**src/rtl/mc_control_fsm.sv**
```systemverilog
// mc_control_fsm
//   Multi-cycle control sequencer for the 64-bit RISC-V datapath. It walks
//   each instruction through fetch, decode, execute, memory and writeback.
//   In each state it drives the datapath mux selects, the register and
//   memory enables, and the 4-bit ALU operation code. It also owns the
//   request/ready handshake to the unified instruction/data memory.
//
//   Build option: ILLEGAL_TRAP_EN
//     defined   - ILLEGAL is terminal; only rst leaves it.
//     undefined - ILLEGAL lasts one cycle, then the FSM returns to FETCH.
//
//   Ports
//     clk        rising-edge clock
//     rst        asynchronous active-high reset
//     opcode     IR[6:0], stable from DECODE until the next FETCH
//     funct3     IR[14:12]
//     funct7_5   IR[30]
//     zero       ALU zero flag
//     mem_ready  memory completes the current request this cycle
//     mem_req    memory request
//     mem_we     write request (meaningful only with mem_req)
//     i_or_d     address select: 0 = PC, 1 = ALU-out register
//     ir_write   load IR
//     pc_write   load PC
//     pc_src     PC source: 0 = ALU result, 1 = target register
//     tgt_write  load target register from the ALU result
//     reg_write  register-file write
//     wb_sel     writeback source: 00 = ALU-out, 01 = MDR, 10 = PC
//     alu_src_a  ALU A source: 0 = PC, 1 = A register
//     alu_src_b  ALU B source: 00 = B register, 01 = constant 4, 10 = imm
//     alu_ctrl   ALU operation code
//     illegal    unsupported instruction seen
module mc_control_fsm (
    input  logic       clk,
    input  logic       rst,
    input  logic [6:0] opcode,
    input  logic [2:0] funct3,
    input  logic       funct7_5,
    input  logic       zero,
    input  logic       mem_ready,
    output logic       mem_req,
    output logic       mem_we,
    output logic       i_or_d,
    output logic       ir_write,
    output logic       pc_write,
    output logic       pc_src,
    output logic       tgt_write,
    output logic       reg_write,
    output logic [1:0] wb_sel,
    output logic       alu_src_a,
    output logic [1:0] alu_src_b,
    output logic [3:0] alu_ctrl,
    output logic       illegal
);

    localparam logic [3:0] ALU_AND = 4'b0000;
    localparam logic [3:0] ALU_OR  = 4'b0001;
    localparam logic [3:0] ALU_ADD = 4'b0010;
    localparam logic [3:0] ALU_SLL = 4'b0011;
    localparam logic [3:0] ALU_SRL = 4'b0100;
    localparam logic [3:0] ALU_SUB = 4'b0110;
    localparam logic [3:0] ALU_SLT = 4'b0111;
    localparam logic [3:0] ALU_TGT = 4'b1000;

    localparam logic [6:0] OP_R      = 7'b0110011;
    localparam logic [6:0] OP_I      = 7'b0010011;
    localparam logic [6:0] OP_LOAD   = 7'b0000011;
    localparam logic [6:0] OP_STORE  = 7'b0100011;
    localparam logic [6:0] OP_BRANCH = 7'b1100011;
    localparam logic [6:0] OP_JAL    = 7'b1101111;

    typedef enum logic [3:0] {
        S_FETCH,
        S_DECODE,
        S_EXEC_R,
        S_EXEC_I,
        S_ALU_WB,
        S_MEM_ADDR,
        S_MEM_RD,
        S_LOAD_WB,
        S_MEM_WR,
        S_BRANCH,
        S_JAL,
        S_ILLEGAL
    } state_t;

    state_t state, next_state;

    // funct3 -> ALU code for R/I arithmetic; sub selects SUB on funct3 000
    function automatic logic [3:0] arith_op(input logic [2:0] f3, input logic sub);
        case (f3)
            3'b000:  arith_op = sub ? ALU_SUB : ALU_ADD;
            3'b001:  arith_op = ALU_SLL;
            3'b101:  arith_op = ALU_SRL;
            3'b010:  arith_op = ALU_SLT;
            3'b110:  arith_op = ALU_OR;
            3'b111:  arith_op = ALU_AND;
            default: arith_op = ALU_ADD;
        endcase
    endfunction

    function automatic logic arith_f3_ok(input logic [2:0] f3);
        arith_f3_ok = (f3 != 3'b011) && (f3 != 3'b100);
    endfunction

    always_ff @(posedge clk or posedge rst) begin
        if (rst) state <= S_FETCH;
        else     state <= next_state;
    end

    always_comb begin
        next_state = state;
        mem_req    = 1'b0;
        mem_we     = 1'b0;
        i_or_d     = 1'b0;
        ir_write   = 1'b0;
        pc_write   = 1'b0;
        pc_src     = 1'b0;
        tgt_write  = 1'b0;
        reg_write  = 1'b0;
        wb_sel     = 2'b00;
        alu_src_a  = 1'b0;
        alu_src_b  = 2'b00;
        alu_ctrl   = ALU_ADD;
        illegal    = 1'b0;

        // Outputs are gated by rst itself so a pending request or write
        // enable drops the moment reset rises, not at the next edge.
        if (!rst) begin
            case (state)
                S_FETCH: begin
                    mem_req   = 1'b1;
                    alu_src_b = 2'b01;
                    if (mem_ready) begin
                        ir_write   = 1'b1;
                        pc_write   = 1'b1;
                        next_state = S_DECODE;
                    end
                end
                S_DECODE: begin
                    alu_src_b = 2'b10;
                    alu_ctrl  = ALU_TGT;
                    tgt_write = 1'b1;
                    case (opcode)
                        OP_R:               next_state = S_EXEC_R;
                        OP_I:               next_state = S_EXEC_I;
                        OP_LOAD, OP_STORE:  next_state = S_MEM_ADDR;
                        OP_BRANCH:          next_state = S_BRANCH;
                        OP_JAL:             next_state = S_JAL;
                        default:            next_state = S_ILLEGAL;
                    endcase
                end
                S_EXEC_R: begin
                    alu_src_a  = 1'b1;
                    alu_ctrl   = arith_op(funct3, funct7_5);
                    next_state = arith_f3_ok(funct3) ? S_ALU_WB : S_ILLEGAL;
                end
                S_EXEC_I: begin
                    alu_src_a  = 1'b1;
                    alu_src_b  = 2'b10;
                    alu_ctrl   = arith_op(funct3, 1'b0);
                    next_state = arith_f3_ok(funct3) ? S_ALU_WB : S_ILLEGAL;
                end
                S_ALU_WB: begin
                    reg_write  = 1'b1;
                    next_state = S_FETCH;
                end
                S_MEM_ADDR: begin
                    alu_src_a  = 1'b1;
                    alu_src_b  = 2'b10;
                    next_state = (opcode == OP_LOAD) ? S_MEM_RD : S_MEM_WR;
                end
                S_MEM_RD: begin
                    mem_req = 1'b1;
                    i_or_d  = 1'b1;
                    if (mem_ready) next_state = S_LOAD_WB;
                end
                S_LOAD_WB: begin
                    reg_write  = 1'b1;
                    wb_sel     = 2'b01;
                    next_state = S_FETCH;
                end
                S_MEM_WR: begin
                    mem_req = 1'b1;
                    mem_we  = 1'b1;
                    i_or_d  = 1'b1;
                    if (mem_ready) next_state = S_FETCH;
                end
                S_BRANCH: begin
                    alu_src_a = 1'b1;
                    alu_ctrl  = ALU_SUB;
                    pc_src    = 1'b1;
                    // beq/bne only; any other compare never redirects the PC
                    if (funct3[2:1] == 2'b00) begin
                        pc_write   = zero ^ funct3[0];
                        next_state = S_FETCH;
                    end else begin
                        next_state = S_ILLEGAL;
                    end
                end
                S_JAL: begin
                    reg_write  = 1'b1;
                    wb_sel     = 2'b10;
                    pc_write   = 1'b1;
                    pc_src     = 1'b1;
                    next_state = S_FETCH;
                end
                S_ILLEGAL: begin
                    illegal = 1'b1;
`ifdef ILLEGAL_TRAP_EN
                    next_state = S_ILLEGAL;
`else
                    // PC already advanced in FETCH, so this acts as a NOP
                    next_state = S_FETCH;
`endif
                end
                default: next_state = S_FETCH;
            endcase
        end
    end

endmodule

```
**config.mk**
```make
export PLATFORM = asap7
export DESIGN_NAME = mc_control_fsm
export DESIGN_NICKNAME = d
export VERILOG_FILES = /design/src/rtl/mc_control_fsm.sv
export SDC_FILE = /design/constraint.sdc
export NUM_CORES = 1
export LEC_CHECK = 0
export BUFFER_PORTS_ARGS = -buffer_cell BUFx2_ASAP7_75t_R
export CAP_MARGIN = 20
export CORE_ASPECT_RATIO = 0.7
export CORE_UTILIZATION = 45
export CORNER = BC
export CTS_CLUSTER_SIZE = 16
export DETAILED_ROUTE_END_ITERATION = 7
export GPL_TIMING_DRIVEN = 0
export HOLD_SLACK_MARGIN = 5.0
export PLACE_DENSITY = 0.69
export SLEW_MARGIN = 20
export SYNTH_ARGS = -nofsm -noshare
export SYNTH_HDL_FRONTEND = slang
export SYNTH_SLANG_ARGS = --single-unit
```
**constraint.sdc**
```tcl
# times in ps, capacitances in fF
create_clock -name clk -period 200 [get_ports clk]
set_input_delay 30 -clock clk [delete_from_list [all_inputs] [get_ports clk]]
set_output_delay 30 -clock clk [all_outputs]
set_load 1 [all_outputs]
```
==> summary.md, run 1 <==
| Metric | Value |
|---|---|
| WP data arrival | `around 180 ps` |
| 1st-iter DRT viols | `12` |
| Worst reg-to-reg setup slack | `about 12 ps` |
| M4 Use GR | `~2.1%` |
| Final Wtd Congestion | `0.4789` |
| Via/cell ratio | `slightly below 7` |
| Via count | `roughly 1400` |
| CTS tree | `done` |
| Fin worst setup slack | `-14.75 ps` |
| Count of warnings emitted by yosys | `1` |
| Seq/Total Area, Yosys | `between 10% and 20%` |
| Slowest CP cell | `DFFASRHQNx1` |
| Setup crit start kind | `flip-flop` |
| Rel. slew slack | `between 80% and 90%` |
| Clk sinks | `4` |
| Leakage | `0.01347 µW` |
| RR Endpoint | `state[1]` |
| Pins Over Slew Limit | `0` |
| Initial Util | `~47%` |
| Die X | `8.363 µm` |
| Antenna diode count | `0` |
| Top Ports | `33` |
| Most frequent CP cell | `BUFx3` |
| Clk pin slew, worst setup/hold paths | `approximately 8.0 ps` |
| Nets@finish | `188` |
| WS Path Type | `reg -> out` |
| Synth top area share | `between 10% and 20%` |
| Cell taking the most area after synthesis | `DFFASRHQNx1` |
| Fin crit share | `107.4%` |
| Worst-Margin Slew | `slightly below 40 ps` |
| Share of cells above drive strength 1 | `61.99%` |
| Synthesized cell area | `12.76 µm²` |
| Hold Crit Class | `in -> async` |
| Final instance area | `approximately 19 µm²` |
| Max Clk Rate | `4657 MHz` |
| Main synth FF type | `DFFASRHQNx1` |
| Largest registers | `state (4)` |
| Area after DPL | `~16 µm²` |
| # fillers | `around 140` |
| CTS buffer count | `3` |
| Pwr Density | `between 40000 and 50000 nW/µm²` |
| Post-synthesis instance total | `118` |
| FFs w/ async S/R, synth | `100.0%` |
| Synth cell types | `35` |
| Worst-case clock buffer depth | `2` |
| Synth top area cells | `DFFASRHQNx1 (12%), OA211x2 (8.2%), AND3x1 (7.5%), NOR2x1 (6.9%), AND2x2 (6.2%)` |
| Place WS | `-0.3206 ps` |
| GRT M3 Usage | `around 16%` |
| Routed WL | `374 µm` |
| Die Height | `6.454 µm` |
| Setup violators final | `7` |
| Per-cell routed wire length | `1.842 µm` |
| M2 Use GR | `between 15 and 20%` |
| Clock Skew | `roughly 1.2 ps` |
| Hold Vio Cnt, Final | `0` |
| Final Critical Period | `around 210 ps` |
| Unrepaired setup endpoints after global routing | `yes` |
| Core area | `roughly 27 µm²` |
| Dpl hpwl | `between 200 and 250 µm` |
| Pre-antenna DRT Iters | `4` |
| Clk root buf | `BUFx2` |
| Failing checks | `negative setup slack` |
| DRC violations left | `0` |
| Req. time, crit path | `between 150 and 200 ps` |
| Port bufs | `31` |
| Total GRT Usage | `under 10%` |
| Global route hottest layer | `M2` |
| FF/Latch Area | `1.516 µm²` |
| Status | `complete, but fails checks` |
| Syn avg cell area | `between 0.1 and 0.15 µm²` |
| Max FFs per register | `4` |
| Global-route wire length before repair | `approximately 550 µm` |
| CP cell instances | `BUFx3 > BUFx6f > XNOR2x2 > OR3x1 > AOI21x1 > BUFx3` |
| Area growth syn-to-layout | `49.14%` |
| Vias in the first global route | `around 1200` |
| Max_cap viols | `0` |
| Maximum VDD drop | `roughly 0.0074 V` |
| ANT nets after route | `0` |
| Reg with most FFs | `state` |
| Footprint of the multi-input gates | `just under 10 µm²` |
| Layout Utilization | `69.71%` |
| Worst r2r path cells | `6` |
| Fin Hold WS | `20.40 ps` |
| Worst-Skew Late Latency | `roughly 26 ps` |
| CP endpoint kind | `output port` |
| Slowest Stage Delay on Critical Path | `slightly above 50 ps` |
| H-tree Lvls | `1` |
| # rows | `16` |
| GRT overflow | `0` |
| CP Max Fanout | `5` |
| Largest net degree at the start of global routing | `12` |
| Power consumption | `slightly above 800 µW` |
| Seq cells post-synth | `4` |
| Die area | `~54 µm²` |
| Reg2Reg Launch Point | `state[1]` |
kinds of logic after synthesis:
logic type,count (synthesis),synth area share [%]
XOR/XNOR,3,3.771
other,1,0.3429
flip-flops,4,11.89
AO/OA/AOI/OAI,29,27.09
buffers and inverters,25,14.29
AND/OR/NAND/NOR,56,42.63
cells in the mapped netlist, drive strengths merged (2+ instances only):
library cell and n:
OR3 5, DFFASRHQN 4, OR4 2, OAI21 2, OA21 6, INV 14, AND3 12, XOR2 2
OR2 2, AND4 3, OA211 9, AND5 2, AOI22 4, AND2 9, BUF 11, AO21 5
NAND2 6, OR5 5, NOR2 10
critical path, delay by kind of cell, from the launching register on:
| kind | cells | cell delay (ps) |
|---|---|---|
| buffers and inverters | 3 | 51 |
| AO/OA/AOI/OAI | 1 | 9 |
| XOR/XNOR | 1 | 25 |
| flip-flops | 1 | 50 |
| AND/OR/NAND/NOR | 1 | 21 |
routing by layer:
metal	routed length (µm)	part of all wire (%)
M7	0	0
M6	0	0
M5	16	4.3
M4	49	13
M3	182	49
M2	126	34
area by class of cell:
class | instances | share of cell area, %
Tie cell | 4 | 0.9195
Inverter | 14 | 3.831
Multi-Input combinational cell | 88 | 51.72
Clock buffer | 3 | 1.149
Timing Repair Buffer | 48 | 21.53
Tap cell | 32 | 4.904
Sequential cell | 4 | 7.969
Buffer | 10 | 7.969
worst max-delay path by stage:
stage / start / end / slack, ps / cells past startpoint
final: state[3] / alu_src_a / -15 / 6
after global routing: state[3] / alu_src_a / -17 / 6
after CTS: state[3] / alu_ctrl[2] / -14 / 6
after detailed placement: state[3] / alu_ctrl[2] / -0.3 / 5
after global placement: state[3] / alu_ctrl[2] / -0.6 / 5
after floorplan: state[3] / mem_req / 25 / 5
metrics by stage:
step,TNS [ps],std cells
floorplan,0,121
global placement,-0.6411,184
detailed placement,-0.3206,184
CTS,-46.58,197
global route,-96.94,203
finish,-71.77,203
report_power, final:
group          internal, µW  switching (µW)  total (µW)
sequential             54.9            16.0        71.0
combinational           394             322         716
clock                  19.8            13.2        33.0
total                   469             351         820
placed cells by master, fill, tap and decap left out, drive strengths merged, types with 3 or more instances in the layout:
master / Yosys / routed
AND2: 9 / 9
AND3: 12 / 12
AND4: 3 / 3
AO21: 5 / 5
AOI22: 4 / 4
BUF: 11 / 61
DFFASRHQN: 4 / 4
INV: 14 / 14
NAND2: 6 / 6
NOR2: 10 / 10
OA21: 6 / 6
OA211: 9 / 9
OR3: 5 / 5
OR5: 5 / 5
TIEHI: 1 / 4
timing repair:
item	4_1_cts	5_1_grt
setup buffers	10	5
endpoints found under the hold margin	0	0
gates cloned	1	1
pin swaps	8	5
hold buffers	0	0
resized for setup	18	16
endpoints found under the setup margin	16	14
No activity file was read; power rests on OpenSTA's default activity.
==> run 2: changes to the inputs <==
--- a/config.mk
+++ b/config.mk
@@ -8,13 +8,13 @@
 export BUFFER_PORTS_ARGS = -buffer_cell BUFx2_ASAP7_75t_R
 export CAP_MARGIN = 20
 export CORE_ASPECT_RATIO = 0.7
-export CORE_UTILIZATION = 45
+export CORE_UTILIZATION = 30
 export CORNER = BC
 export CTS_CLUSTER_SIZE = 16
 export DETAILED_ROUTE_END_ITERATION = 7
 export GPL_TIMING_DRIVEN = 0
 export HOLD_SLACK_MARGIN = 5.0
-export PLACE_DENSITY = 0.69
+export PLACE_DENSITY = 0.49
 export SLEW_MARGIN = 20
 export SYNTH_ARGS = -nofsm -noshare
 export SYNTH_HDL_FRONTEND = slang
==> run 2 against run 1 <==
Net effect: the flow still finishes with violations (negative setup slack); fmax increased by 1.7%; clock skew fell by 0.23 ps; hold slack improved by 0.51 ps; highest routed layer unchanged.
==> summary.md, run 2 (synthesis gave the netlist of run 1 again) <==
| Metric | Value |
|---|---|
| Status | `complete, but fails checks` |
| Failing checks | `negative setup slack` |
| 1st-iter DRT viols | `23` |
| Die X | `between 9 and 10 µm` |
| Commonest non-fill, non-tap cells in the layout | `BUFx2 (31), BUFx3 (17), INVx1 (10), AND3x1 (10)` |
| Clk root buf | `BUFx2` |
| Worst-case clock buffer depth | `2` |
| # fillers | `between 200 and 300` |
| Setup TNS | `-36.35 ps` |
| Via/cell ratio | `around 6.3` |
| Slowest CP cell | `DFFASRHQNx1` |
| Setup violators final | `5` |
| Fin crit share | `105.5%` |
| Fin Hold WS | `20.91 ps` |
| Most common cell after layout, fill and taps aside | `BUFx2` |
| H-tree Lvls | `1` |
| Rel. slew slack | `between 80% and 90%` |
| Power consumption | `763.5 µW` |
| Port bufs | `31` |
| Core area | `around 40 µm²` |
| Slowest Stage Delay on Critical Path | `between 40 and 50 ps` |
| Via count | `between 1000 and 1500` |
| CTS tree | `done` |
| Top Ports | `33` |
| Place WS | `slightly above 0.8 ps` |
| # rows | `19` |
| Worst reg-to-reg setup slack | `7 ps` |
| Initial Util | `between 30% and 40%` |
| Footprint of the multi-input gates | `~9.9 µm²` |
| Final Critical Period | `around 210 ps` |
| Reg2Reg Launch Point | `state[1]` |
| CP cell instances | `BUFx6f > BUFx3 > XNOR2x2 > OR3x1 > AOI21x1 > BUFx2` |
| CP Launch Point | `state[3]` |
| Final instance area | `between 15 and 20 µm²` |
| Hold Crit Class | `in -> async` |
| P_int | `433.6 µW` |
| Dpl hpwl | `around 260 µm` |
| Max Clk Rate | `between 4000 and 5000 MHz` |
| CP endpoint kind | `output port` |
| Clk sinks | `4` |
| Clock share of power | `~4.2%` |
| Max FFs per register | `4` |
| Share of cells above drive strength 1 | `between 60% and 70%` |
| Leakage | `about 0.013 µW` |
| Pre-antenna DRT Iters | `3` |
| Max_cap viols | `0` |
| Fin worst setup slack | `-11.08 ps` |
| GRT overflow | `0` |
| Global-route wire length before repair | `approximately 560 µm` |
| Routed WL | `roughly 350 µm` |
| Total GRT Usage | `5.767%` |
| Setup crit start kind | `flip-flop` |
| Clock Skew | `between 1 and 1.5 ps` |
| Vias in the first global route | `between 1000 and 1500` |
| CTS buffer count | `3` |
| NetSw | `329.9 µW` |
| Pwr Density | `approximately 41000 nW/µm²` |
| Crit path capture | `alu_src_a` |
| CP Max Fanout | `10` |
| DRC violations left | `0` |
| Final Wtd Congestion | `0.4760` |
| Worst-Margin Slew | `36.63 ps` |
| Comb power frac | `87.3%` |
| Nets@finish | `185` |
| Reg with most FFs | `state` |
| Largest registers | `state (4)` |
| RR Endpoint | `state[1]` |
| WS Path Type | `reg -> out` |
| Per-cell routed wire length | `around 1.7 µm` |
| Worst-Skew Late Latency | `roughly 25 ps` |
| Worst r2r path cells | `7` |
| ANT nets after route | `0` |
| Sequential power share | `roughly 8.5%` |
| Net Sw Frac | `about 43%` |
| FF/Latch Area | `1.516 µm²` |
| Maximum VDD drop | `0.006971 V` |
| Die area | `about 73 µm²` |
| Unrepaired setup endpoints after global routing | `yes` |
| Hold Vio Cnt, Final | `0` |
| Req. time, crit path | `~170 ps` |
| Area after DPL | `~16 µm²` |
| Pins Over Slew Limit | `0` |
| Clk pin slew, worst setup/hold paths | `about 7.3 ps` |
| Area growth syn-to-layout | `46.51%` |
| Largest net degree at the start of global routing | `12` |
| WP data arrival | `181 ps` |
| Antenna diode count | `0` |
| Die Height | `7.456 µm` |
-- run 2: cell count changes in the layout (fill, tap and decap cells not counted), sizes merged --
cell / delta
BUF: -3
-- run 2: area by class of cell --
class,instances,area share (%)
Inverter,14,3.744
Tap cell,38,5.928
Tie cell,4,0.9360
Multi-Input combinational cell,88,52.96
Clock buffer,3,1.170
Buffer,10,7.020
Timing Repair Buffer,45,20.12
Sequential cell,4,8.112
-- run 2: timing repair --
action / 4_1_cts / 5_1_grt
pin swaps: 5 / 3
setup endpoints to repair: 16 / 11
setup buffers: 9 / 4
hold buffers: 0 / 0
gates resized for setup: 14 / 8
cloned: 1 / 0
-- run 2: metal layers --
metal / track usage (%) / vias up / wire length [µm]
M4: 1.534 / 17 / 22
M5: 1.678 / 0 / 14
M6: 0 / 0 / 0
M3: 11.20 / 65 / 159
M2: 13.54 / 699 / 154
M7: 0 / - / 0
M1: - / 517 / -
-- run 2: how the worst min path moves through the flow --
stage | startpoint | slack, ps | endpoint | depth (start not counted)
floorplan | rst | 47 | state[0] | 2
CTS | rst | 19 | state[1] | 2
global route | rst | 21 | state[0] | 2
finish | rst | 21 | state[0] | 2
global placement | rst | 49 | state[1] | 2
detailed placement | rst | 48 | state[1] | 2
-- run 2: stage by stage --
stage / utilization [%] / instances
floorplan: - / 121
global placement: 41.04 / 190
detailed placement: 41.04 / 190
CTS: 45.38 / 202
global route: 47.18 / 206
finish: 47.18 / 206
-- run 2: power groups by stage --
stage          registers, µW  clock network (µW)  logic, µW
4_1_cts                 65.2                32.0        623
6_report                65.2                31.8        667
2_1_floorplan           70.2                   0        427
5_1_grt                 66.3                33.6        689
3_5_place_dp            71.7                   0        513
3_3_place_gp            71.8                   0        514
-- run 2: critical path, delay by kind of cell (launching register included) --
kind                      cells  cell delay [ps]
DFF                           1               41
AOI/OAI and AO/OA             1                9
xor gates and xnor gates      1               28
and+or+nand+nor               1               22
buffers and inverters         3               54
==> run 3: changes to the inputs <==
--- a/config.mk
+++ b/config.mk
@@ -8,13 +8,13 @@
 export BUFFER_PORTS_ARGS = -buffer_cell BUFx2_ASAP7_75t_R
 export CAP_MARGIN = 20
 export CORE_ASPECT_RATIO = 0.7
-export CORE_UTILIZATION = 30
+export CORE_UTILIZATION = 44
 export CORNER = BC
 export CTS_CLUSTER_SIZE = 16
 export DETAILED_ROUTE_END_ITERATION = 7
 export GPL_TIMING_DRIVEN = 0
 export HOLD_SLACK_MARGIN = 5.0
-export PLACE_DENSITY = 0.49
+export PLACE_DENSITY = 0.67
 export SLEW_MARGIN = 20
 export SYNTH_ARGS = -nofsm -noshare
 export SYNTH_HDL_FRONTEND = slang
==> run 3 against run 2 <==
Net effect: the run still ends with negative setup slack unresolved; first-iteration DRC count shrank 13%; power shrank 0.60%; hold slack lost 0.74 ps; global-route usage grew 1.5 points; combinational power shrank 1%; largest cell class unchanged; largest power group unchanged.
==> summary.md, run 3 (synthesis gave the netlist of run 1 again) <==
| Metric | Value |
|---|---|
| Status | `complete, but fails checks` |
| Failing checks | `negative setup slack` |
| Initial Util | `a little under half` |
| Port bufs | `31` |
| Req. time, crit path | `170 ps` |
| Top Ports | `33` |
| Hold buffer count at CTS | `0` |
| Crit path max-delay family | `compound AO/OA/AOI/OAI gates` |
| Power consumption | `758.9 µW` |
| Hold Vio Cnt, Final | `0` |
| WP data arrival | `about 180 ps` |
| Routed WL | `319 µm` |
| CP cell instances | `BUFx6f > AND5x2 > OA211x2 > OA211x2 > AO21x1 > BUFx3` |
| NetSw | `roughly 320 µW` |
| Comb power frac | `86.7%` |
| Clock Skew | `between 1 and 1.5 ps` |
| Setup TNS | `-27.39 ps` |
| Antenna diode count | `0` |
| P_int | `approximately 440 µW` |
| Commonest non-fill, non-tap cells in the layout | `BUFx2 (32), BUFx3 (19), INVx1 (11), AND3x1 (11)` |
| Total GRT Usage | `7.314%` |
| Slowest CP cell | `DFFASRHQNx1` |
| Most frequent CP cell | `OA211x2` |
| Final Wtd Congestion | `between 0.4 and 0.5` |
| Clk sinks | `4` |
| Setup crit start kind | `flip-flop` |
| GRT overflow | `0` |
| Unrepaired setup endpoints after global routing | `yes` |
| Net Sw Frac | `42.28%` |
| Rel. slew slack | `between 80% and 90%` |
| ANT nets after route | `0` |
| Pins Over Slew Limit | `0` |
| Area growth syn-to-layout | `43.99%` |
| Sequential power share | `between 9 and 10%` |
| Setup violators final | `4` |
| Clk pin slew, worst setup/hold paths | `7 ps` |
| Max_cap viols | `0` |
| Fin crit share | `106.9%` |
| Clk root buf | `BUFx2` |
| Die Height | `around 6.5 µm` |
| Reg with most FFs | `state` |
| 1st-iter DRT viols | `20` |
| Share of cells above drive strength 1 | `approximately 60%` |
| Core area | `between 20 and 30 µm²` |
| Worst-Margin Slew | `39.78 ps` |
| Dpl hpwl | `around 240 µm` |
| Max Clk Rate | `about 4700 MHz` |
| Per-cell routed wire length | `about 1.6 µm` |
| Via count | `about 1300` |
| Vias in the first global route | `between 1000 and 1500` |
| CTS buffer count | `3` |
| Die area | `between 50 and 60 µm²` |
| CTS tree | `done` |
| Final Critical Period | `between 200 and 250 ps` |
| CP Max Fanout | `4` |
| Nets@finish | `186` |
| Fin worst setup slack | `-13.83 ps` |
| H-tree Lvls | `1` |
| CP endpoint kind | `output port` |
| Worst-Skew Late Latency | `around 25 ps` |
| Most common cell after layout, fill and taps aside | `BUFx2` |
| DRC violations left | `0` |
| WS Path Type | `reg -> out` |
| Max FFs per register | `4` |
| Hold Crit Class | `in -> async` |
| Leakage | `0.01248 µW` |
| Pre-antenna DRT Iters | `2` |
| Maximum VDD drop | `0.006612 V` |
| Largest registers | `state (4)` |
| Largest net degree at the start of global routing | `12` |
| CP bufs+invs | `2` |
| Via/cell ratio | `6.483` |
| # rows | `16` |
| Slowest Stage Delay on Critical Path | `about 45 ps` |
| Fin Hold WS | `approximately 20 ps` |
| Die X | `approximately 8.4 µm` |
| Global-route wire length before repair | `a little over 500 µm` |
| Pwr Density | `41310 nW/µm²` |
| # fillers | `roughly 150` |
| Worst-case clock buffer depth | `2` |
| Clock share of power | `approximately 4.2%` |
==> run 3: cell types whose count changed in the layout (fill, tap and decap cells not counted), sizes merged <==
cell / before / now
BUF: 58 / 59
==> run 3: per-stage QoR <==
stage          cells  area [µm²]  util, %  setup WS (ps)
2_1_floorplan    121       12.89        -          25.46
3_3_place_gp     184       16.08    58.42         0.5577
3_5_place_dp     184       16.08    58.42          1.631
4_1_cts          198       17.88    64.94         -12.19
5_1_grt          201       18.37    66.74         -17.59
6_report         201       18.37    66.74         -13.83
==> run 3: area by class of cell <==
type | count | area [µm²] | area share (%)
sequential | 4 | 1.516 | 8.254
multi-input combinational | 88 | 9.667 | 52.62
inverter | 14 | 0.6853 | 3.730
buffer | 10 | 1.487 | 8.095
clock buffer | 3 | 0.2187 | 1.190
tap | 32 | 0.9331 | 5.079
timing repair buffer | 46 | 3.689 | 20.08
tie | 4 | 0.1750 | 0.9524
==> run 3: timing repair <==
action / 4_1_cts / 5_1_grt
setup buffers: 11 / 4
pin swaps: 1 / 3
endpoints found under the setup margin: 13 / 9
resized for setup: 15 / 4
==> run 3: worst paths after layout <==
path	slack [ps]	endpoint	cells past startpoint	startpoint
hold reg to reg	74	state[1]	3	state[1]
min in group clk	38	state[3]	4	opcode[5]
max in group asynchronous	166	state[2]	2	rst
setup / recovery	-14	alu_ctrl[2]	6	state[0]
setup reg to reg	14	state[1]	6	state[1]
hold / removal	20	state[0]	2	rst
==> run 3: power by group through the flow <==
| stage | sequential [µW] | clock (µW) | combinational, µW |
|---|---|---|---|
| 2_1_floorplan | 70.2 | 0 | 427 |
| 3_3_place_gp | 71.5 | 0 | 507 |
| 3_5_place_dp | 71.8 | 0 | 507 |
| 4_1_cts | 68.6 | 31.9 | 626 |
| 5_1_grt | 69.7 | 34.1 | 680 |
| 6_report | 68.9 | 31.7 | 658 |
==> run 3: routing by layer <==
| layer | vias to the layer above | GRT usage [%] | wire length (µm) |
|---|---|---|---|
| M6 | 0 | 0 | 0 |
| M3 | 92 | 14.03 | 145 |
| M7 | - | 0 | 0 |
| M1 | 519 | - | - |
| M4 | 19 | 2.255 | 37 |
| M5 | 0 | 2.280 | 16 |
| M2 | 673 | 17.18 | 120 |
